## src/rtl/vid_capture_quant.sv

```systemverilog
// Capture stage from the RGB video input pins to the VRAM write port: tracks the active-video
// position, quantises 4-bit grey to a 2-bit DMG shade (optional 2x2 ordered dither), and writes one word per in-window pixel.
module vid_capture_quant #(
    parameter int H_ACTIVE = 160,
    parameter int V_ACTIVE = 144,
    parameter bit INVERT   = 1'b0
) (
    input  logic        rgb_clk,
    input  logic        rst,
    input  logic        rgb_de,
    input  logic        rgb_vsync,
    input  logic [3:0]  rgb_data,
    input  logic        do_dither,
    output logic [15:0] vramaddr,
    output logic [1:0]  vramdata,
    output logic        vramwe,
    output logic        vramclk
);

    localparam logic [8:0] H_LIM = 9'(H_ACTIVE);
    localparam logic [8:0] V_LIM = 9'(V_ACTIVE);

    logic [7:0] x;
    logic [7:0] y;
    logic       de_d;
    logic       vs_d;
    logic       frame_ok;

    logic       de_fall;
    logic       vs_rise;
    logic       wr_en;
    logic [1:0] thr;
    logic [2:0] s_q;
    logic [1:0] q;
    logic [1:0] shade;

    assign vramclk = rgb_clk;

    always_comb begin
        de_fall = de_d & ~rgb_de;
        vs_rise = ~vs_d & rgb_vsync;
        // A vsync edge restarts the frame, so the pixel coinciding with it is never written.
        wr_en   = rgb_de & frame_ok & ~vs_rise
                & ({1'b0, x} < H_LIM) & ({1'b0, y} < V_LIM);

        case ({y[0], x[0]})
            2'b00:   thr = 2'd0;
            2'b01:   thr = 2'd2;
            2'b10:   thr = 2'd3;
            default: thr = 2'd1;
        endcase

        s_q = 3'(({1'b0, rgb_data} + {3'b000, thr}) >> 2);
        if (do_dither) begin
            q = s_q[2] ? 2'd3 : s_q[1:0];
        end else begin
            q = rgb_data[3:2];
        end
        shade = INVERT ? ~q : q;
    end

    // NOTE: every register here uses non-blocking assignments so all of them sample pre-edge values.
    always_ff @(posedge rgb_clk) begin
        if (rst) begin
            x        <= 8'd0;
            y        <= 8'd0;
            de_d     <= 1'b0;
            vs_d     <= 1'b0;
            frame_ok <= 1'b0;
            vramaddr <= 16'd0;
            vramdata <= 2'd0;
            vramwe   <= 1'b0;
        end else begin
            de_d   <= rgb_de;
            vs_d   <= rgb_vsync;
            vramwe <= wr_en;
            if (wr_en) begin
                vramaddr <= {y, x};
                vramdata <= shade;
            end

            if (vs_rise) begin
                x        <= 8'd0;
                y        <= 8'd0;
                frame_ok <= 1'b1;
            end else if (de_fall) begin
                x <= 8'd0;
                y <= (y == 8'hFF) ? y : y + 8'd1;
            end else if (rgb_de) begin
                x <= (x == 8'hFF) ? x : x + 8'd1;
            end
        end
    end

endmodule

```

## config.mk

```make
export PLATFORM = asap7
export DESIGN_NAME = vid_capture_quant
export DESIGN_NICKNAME = d
export VERILOG_FILES = /design/src/rtl/vid_capture_quant.sv
export SDC_FILE = /design/constraint.sdc
export NUM_CORES = 1
export LEC_CHECK = 0
export BUFFER_PORTS_ARGS = -buffer_cell BUFx2_ASAP7_75t_R
export CAP_MARGIN = 5
export CORE_MARGIN = 3
export CORE_UTILIZATION = 30
export CORNER = WC
export CTS_BUF_LIST = BUFx8_ASAP7_75t_R
export DETAILED_ROUTE_END_ITERATION = 7
export GPL_TIMING_DRIVEN = 0
export PLACE_DENSITY = 0.49
export SETUP_SLACK_MARGIN = 20.0
export SLEW_MARGIN = 30
export SYNTH_ARGS = -nofsm -noshare
export SYNTH_HDL_FRONTEND = slang
export SYNTH_SLANG_ARGS = --single-unit
```

## constraint.sdc

```tcl
# times in ps, capacitances in fF
create_clock -name rgb_clk -period 590 [get_ports rgb_clk]
set_clock_uncertainty 20 [all_clocks]
set_input_delay 29.5 -clock rgb_clk [delete_from_list [all_inputs] [get_ports rgb_clk]]
set_output_delay 29.5 -clock rgb_clk [all_outputs]
set_load 10 [all_outputs]
```

==> results of run 1 <==
## power breakdown
group	switching, µW	total (µW)	leakage [µW]	internal [µW]
sequential	0.694	63.6	0.0987	62.8
combinational	12.3	22.1	0.381	9.39
clock	29.2	72.9	0.0326	43.6
total	42.2	159	0.512	116
## per-stage QoR
step	area, µm²	std cells	hold WS [ps]
after CTS	34.60	326	1.550
after detailed placement	32.12	304	34.27
after global placement	32.12	304	33.72
final	34.60	326	3.062
after global routing	34.60	326	3.051
after floorplan	28.10	208	0.8215
## tightest hold or removal path, delay by kind of cell
family          cells  cell delay, ps
compound gates      1              34
simple gates        1              13
buf+inv             3              64
## worst max path at each step
stage	start	to	slack, ps	cells after the start
floorplan	y[0]	y[6]	182	5
global placement	y[7]	vramaddr[11]	161	6
detailed placement	y[7]	vramaddr[12]	161	6
CTS	rgb_clk	vramclk	92	4
global route	rgb_clk	vramclk	92	4
finish	rgb_clk	vramclk	95	4
## logic make-up (layout without fill, tap and decap cells)
group | after synthesis | in the layout
AND/OR/NAND/NOR | 66 | 66
buffers and inverters | 57 | 107
AO/OA/AOI/OAI | 42 | 42
flip-flops | 38 | 38
XOR/XNOR | 5 | 5
## per-layer routing
| layer | track usage (%) | vias up | wire [µm] |
|---|---|---|---|
| M3 | 4.503 | 55 | 220 |
| M7 | 0 | - | 0 |
| M5 | 2.147 | 0 | 48 |
| M6 | 0 | 0 | 0 |
| M2 | 5.700 | 902 | 219 |
| M1 | - | 763 | - |
| M4 | 0.9698 | 36 | 23 |
## Yosys cell counts, drive strengths merged (4+ instances only)
cell	instances	area, µm²
AND2	10	0.8748
AND3	7	0.6124
AO21	4	0.3499
BUF	31	3.835
DFFHQN	38	11.08
INV	26	1.137
NAND2	23	2.012
NOR2	6	0.5249
OA21	5	0.5103
OA211	20	2.333
OAI21	6	0.6998
OR2	6	0.5249
OR3	4	0.3499
OR4	5	0.5103
## flip-flops by register name (all words and copies together), names as in the netlist
name      flops
y             8
vramwe        1
frame_ok      1
de_d          1
vramaddr     16
vramdata      2
x             8
vs_d          1
## layout make-up
cell class / instances / area (µm²)
flip-flops and latches: 38 / 11.08
well taps: 68 / 1.983
clock buffers: 10 / 1.648
repair buffers: 38 / 2.770
plain buffers: 31 / 3.835
multi-input cells: 113 / 12.04
fillers: 430 / 53.64
inverters: 26 / 1.137
clock inverters: 2 / 0.1021
==> metrics.txt, run 1 <==
critical path class clock port to primary output; Seq/Total Area, Yosys 39.44%; post-synthesis cell type count 28; share of cells above drive strength 1 50.00%; HP Start rgb_data[3]; die area 245.8 µm²; GRT overflow 0; Inserted Diodes 0; most frequent cells in the layout 50 x BUFx2, 38 x DFFHQNx1, 27 x INVx1, 23 x NAND2x1, 20 x OA211x2; number of iterations in the first detailed-routing pass 4; PwrDens 4582 nW/µm²; RD Place Congestion 0.5172; Initial Util 31.84%; fin util 39.21%; GRT Total Usage 2.690%; WHS Endpoint vramdata[1]; max-slew violation count 0; Worst-path clk slew 22 ps; worst hold path depth 5; buffers and inverters on the worst path 4; peak fanout along the critical path 2; Synth Cell Area 28.10 µm²; PortBufs 28; CP arrival 446 ps; Worst slew margin 66.85%; WL/cell 1.574 µm; dpl ws 161.5 ps; DIE HEIGHT 15.68 µm; Hold Vio Cnt, Final 0; final worst slack 94.93 ps; CTS tree built; Crit-path slowest cell BUFx2; 1st-iter DRT viols 10; status complete, no violations; # IOs 29; most common cell after layout, fill and taps aside BUFx2; xor/xnor share of the synthesized area 2.854%; reg-to-reg slack, setup 146 ps; DR DRC count 0; hold_buf cts 11; worst reg2reg endpoint vramdata[1]; Post-Syn Area per Cell 0.1351 µm²; Final setup viols 0; largest family of logic cells by synthesized area simple AND/OR/NAND/NOR gates; crit-path max cell delay 53 ps; setup bufs post-CTS 0; YS warnings 1; Syn Inst Count 208; core area 88.24 µm²; hold crit path type input port to flop; first-pass GRT wire length 801 µm; final net count 266; PnR Total Power 158.5 µW; crit end category primary output; worst r2r src y[7]; RSZ-0062 raised after global routing no; DP HPWL 400.1 µm; max_cap viols 0; Synth Flop Type DFFHQNx1; number of global-route vias before repair 1633; antenna-violating nets left 0; Worst Max-Slew Pin Slew 106.1 ps; crit-path cells BUFx8, BUFx8, BUFx2, BUFx2; Required @ worst endpoint 541 ps; vias per cell 5.387; Compound-Gate Fraction of Synth Area 17.96%; type of origin of the critical path clock port; later-pin clock latency in the skew report 98 ps; largest net degree at the start of global routing 12; Pleak 0.5125 µW; post-cts resize count 0; die span in x 15.68 µm; synthesized-area fraction occupied by adder cells 0%; maximum vdd drop 0.001112 V; Synth Register Bits 38; Via Count 1756; # rows 34; simple-gate share of the synthesized area 22.06%; FFs w/ async S/R, synth 0%; Reg2Reg Depth 7; setup TNS 0 ps; Mapped Nets 217; crit-path leading delay family buffers and inverters; area grow syn2layout 23.14%; DRT Wirelength 513 µm
(Power assumes the default switching activity.)
==> run 2: changes to the inputs <==
Settings changed: PLACE_DENSITY 0.49 to 0.51.
Clock period 590 ps to 450 ps, I/O delays scaled along.
==> metrics.txt, run 2 (synthesized netlist as in run 1, its figures left out) <==
Hold WS 5.525 ps; crit-path leading delay family buffers and inverters; WHS Endpoint frame_ok; Reg2Reg Depth 7; status complete, no violations; max_cap viols 0; biggest regs vramaddr (16), x (8), y (8); core area 88.24 µm²; peak fanout along the critical path 2; maximum vdd drop 0.001369 V; # rows 34; number of global-route vias before repair 1659; area grow syn2layout 24.44%; hold crit path type input port to flop; DRT Wirelength 520 µm; fin crit period 418.0 ps; Pleak 0.5178 µW; Largest register FFs 16; crit-path cells BUFx8, BUFx8, BUFx2, BUFx2; fillers 440; crit end category primary output; worst hold path depth 5; later-pin clock latency in the skew report 97 ps; Crit-path slowest cell BUFx2; Tcrit/Tclk final 92.90%; worst reg2reg endpoint vramaddr[6]; type of origin of the critical path clock port; dpl ws 22.45 ps; 1st-iter DRT viols 36; setup TNS 0 ps; Hold Vio Cnt, Final 0; DR DRC count 0; HP Start rgb_vsync; die area 245.8 µm²; GRT overflow 0; # IOs 29; crit-path max cell delay 53 ps; PnR Total Power 208.2 µW; Achievable Freq 2.401 GHz; antenna-violating nets left 0; die span in x 15.68 µm; GRT Total Usage 2.693%; fin util 39.62%; Worst-path clk slew 22 ps; max-slew violation count 0; CP arrival 376 ps; WP depth 4; RSZ-0062 raised after global routing no; Worst Max-Slew Pin Slew 105.5 ps; reg-to-reg slack, setup 34 ps; DIE HEIGHT 15.68 µm; critical path class clock port to primary output; Required @ worst endpoint 408 ps; DP HPWL 392.1 µm; largest net degree at the start of global routing 12; RD Place Congestion 0.5195; final net count 271; Worst slew margin 67.02%; share of cells above drive strength 1 50.95%; worst r2r src x[6]; most common cell after layout, fill and taps aside BUFx2; vias per cell 5.378; Initial Util 31.84%; PwrDens 5955 nW/µm²; most frequent cells in the layout 55 x BUFx2, 38 x DFFHQNx1, 27 x INVx1, 23 x NAND2x1, 20 x OA211x2; first-pass GRT wire length 807 µm; number of iterations in the first detailed-routing pass 2; buffers and inverters on the worst path 4; Final setup viols 0; Via Count 1780; final worst slack 31.97 ps; PortBufs 28; Inserted Diodes 0; CTS tree built; post-cts resize count 0; WL/cell 1.571 µm; largest register by flop count vramaddr
-- run 2: cell types whose count changed in the layout (fill, tap and decap cells not counted) --
cell   before  now
BUFx2      50   55
-- run 2: worst max path at each step --
stage	from	slack, ps	endpoint
CTS	y[7]	23	vramaddr[4]
floorplan	y[0]	42	y[6]
finish	rgb_clk	32	vramclk
global placement	y[7]	21	vramaddr[11]
global route	x[6]	22	vramaddr[6]
detailed placement	y[7]	22	vramaddr[10]
-- run 2: layout make-up --
type | count | area (µm²) | share of cell area (%)
buffer | 31 | 3.835 | 10.97
clock buffer | 10 | 1.648 | 4.712
clock inverter | 2 | 0.1021 | 0.2919
inverter | 26 | 1.137 | 3.253
multi-input combinational | 113 | 12.04 | 34.45
sequential | 38 | 11.08 | 31.69
tap | 68 | 1.983 | 5.671
timing repair buffer | 43 | 3.135 | 8.966
-- run 2: per-layer routing --
layer / share of wire [%] / vias up / wire length [µm] / GRT usage, %
M2: 41 / 921 / 214 / 5.702
M7: 0 / - / 0 / 0
M5: 6.7 / 0 / 35 / 1.743
M6: 0 / 0 / 0 / 0
M4: 7.1 / 25 / 37 / 1.335
M3: 45 / 61 / 233 / 4.539
M1: - / 773 / - / -
-- run 2: worst reg2reg max path: cells and delay by family, from the launching register on --
family | cells | stage delay [ps]
compound gates | 2 | 108
simple gates | 2 | 81
buf+inv | 3 | 93
flops | 1 | 112
-- run 2: repair_timing --
| action | 4_1_cts | 5_1_grt |
|---|---|---|
| setup buffers | 0 | 2 |
| setup endpoints to repair | 0 | 12 |
| endpoints found under the hold margin | 12 | 0 |
| hold buffers | 14 | 0 |
-- run 2: through the flow --
step / std cells / instance area (µm²)
3_5_place_dp: 304 / 32.12
6_report: 331 / 34.96
2_1_floorplan: 208 / 28.10
3_3_place_gp: 304 / 32.12
5_1_grt: 331 / 34.96
4_1_cts: 329 / 34.82
-- run 2: power breakdown --
part	leakage, µW	internal [µW]	switching, µW
Clock	0.0326	57.2	38.4
Combinational	0.387	12.6	16.2
Sequential	0.0987	82.4	0.920
Total	0.518	152	55.6
==> run 3: changes to the inputs <==
Settings changed: BUFFER_PORTS_ARGS -buffer_cell BUFx2_ASAP7_75t_R to default, DONT_BUFFER_PORTS from default to 1, GPL_TIMING_DRIVEN 0 to default, PLACE_DENSITY 0.51 to 0.48.
==> metrics.txt, run 3 (synthesized netlist as in run 1, its figures left out) <==
status complete, no violations; area grow syn2layout 9.859%; Worst Max-Slew Pin Slew 183.9 ps; peak fanout along the critical path 4; maximum vdd drop 0.001335 V; Worst slew margin 42.52%; Required @ worst endpoint 481 ps; die area 245.8 µm²; number of iterations in the first detailed-routing pass 4; die span in x 15.68 µm; Hold Vio Cnt, Final 0; total area of sequential cells 11.08 µm²; antenna-violating nets left 0; fin crit period 392.9 ps; DRT Wirelength 487 µm; fin util 34.98%; GRT Total Usage 2.488%; Pint 126.4 µW; Tcrit/Tclk final 87.32%; 1st-iter DRT viols 40; post-cts resize count 0; total CTS buffers 5; GRT overflow 0; fillers 436; # clock sinks 38; most frequent cells in the layout 44 x BUFx2, 38 x DFFHQNx1, 27 x INVx1, 23 x NAND2x1, 20 x OA211x2; largest net degree at the start of global routing 22; # IOs 29; DP HPWL 375.1 µm; Longest Clk Path Bufs 2; RSZ-0062 raised after global routing no; Worst-path clk slew 23 ps; Largest register FFs 16; Final setup viols 0; biggest regs vramaddr (16), x (8), y (8); Clock Power Share 36.9%; Gate power share 13.7%; CTS Root Buffer Type BUFx8; Switch Pwr 41.75 µW; type of origin of the critical path flop; Achievable Freq 2.545 GHz; RD Place Congestion 0.5127; H-tree levels 2; PortBufs 0; first-pass GRT wire length 771 µm; DR DRC count 0; Reg power frac 49.4%; vias per cell 5.411; final net count 239; DIE HEIGHT 15.68 µm; area of the multi-input gates 12.04 µm²; WL/cell 1.629 µm; core area 88.24 µm²; later-pin clock latency in the skew report 68 ps; hold_buf cts 12; setup bufs post-CTS 0; share of cells above drive strength 1 44.16%; setup TNS 0 ps; critical path class flop to flop; Via Count 1618; most common cell after layout, fill and taps aside BUFx2; Inserted Diodes 0; Initial Util 31.84%; crit end category flop; CTS tree built; Pleak 0.3895 µW; PwrDens 5462 nW/µm²; max_cap viols 0; max-slew violation count 0; sw frac 24.76%; hold crit path type input port to flop; # rows 34; largest register by flop count vramaddr; number of global-route vias before repair 1537; CP arrival 423 ps
## run 3: changes by cell type in the layout (fill, tap and decap cells not counted), sizes merged
cell,change
BUF,-32
## run 3: layout make-up
type                       count  share of cell area (%)
multi-input combinational    113                   39.02
sequential                    38                   35.90
timing repair buffer          46                   11.24
tap                           68                   6.424
inverter                      26                   3.684
clock buffer                   6                   3.401
clock inverter                 2                  0.3307
## run 3: path summary, 6_finish.rpt
check	start	slack, ps	endpoint	cells past startpoint
setup / recovery	y[3]	57	y[6]	4
hold / removal	rgb_de	0.9	y[5]	4
setup reg to reg	y[3]	57	y[6]	4
hold reg to reg	x[3]	80	x[3]	1
## run 3: through the flow
step	area, µm²	std cells	power, µW	setup WS [ps]	hold slack (ps)
2_1_floorplan	28.10	208	119.4	42.31	-6.178
3_3_place_gp	28.84	279	107.6	59.14	-5.223
3_5_place_dp	28.84	279	107.6	54.03	-5.026
4_1_cts	30.87	299	170.5	57.09	0.01300
5_1_grt	30.87	299	173.9	46.80	2.108
6_report	30.87	299	168.6	57.08	0.8938
## run 3: routing by layer
metal / GRT usage, % / wire, µm
M6: 0 / 0
M5: 1.501 / 33
M3: 4.177 / 202
M7: 0 / 0
M2: 5.555 / 218
M4: 1.033 / 33
## run 3: power groups by stage
stage          combinational (µW)  clock (µW)  sequential, µW
3_5_place_dp                 21.7           0            86.0
5_1_grt                      24.4        66.1            83.4
2_1_floorplan                22.7        10.7            85.9
3_3_place_gp                 21.7           0            85.9
6_report                     23.1        62.2            83.3
4_1_cts                      23.5        63.7            83.3
## run 3: worst max-delay path, cell delays in order (launching register included)
cell and delay, ps:
DFFHQNx1 95, OR4x1 82, OR5x1 92, XOR2x2 58, AND2x2 28
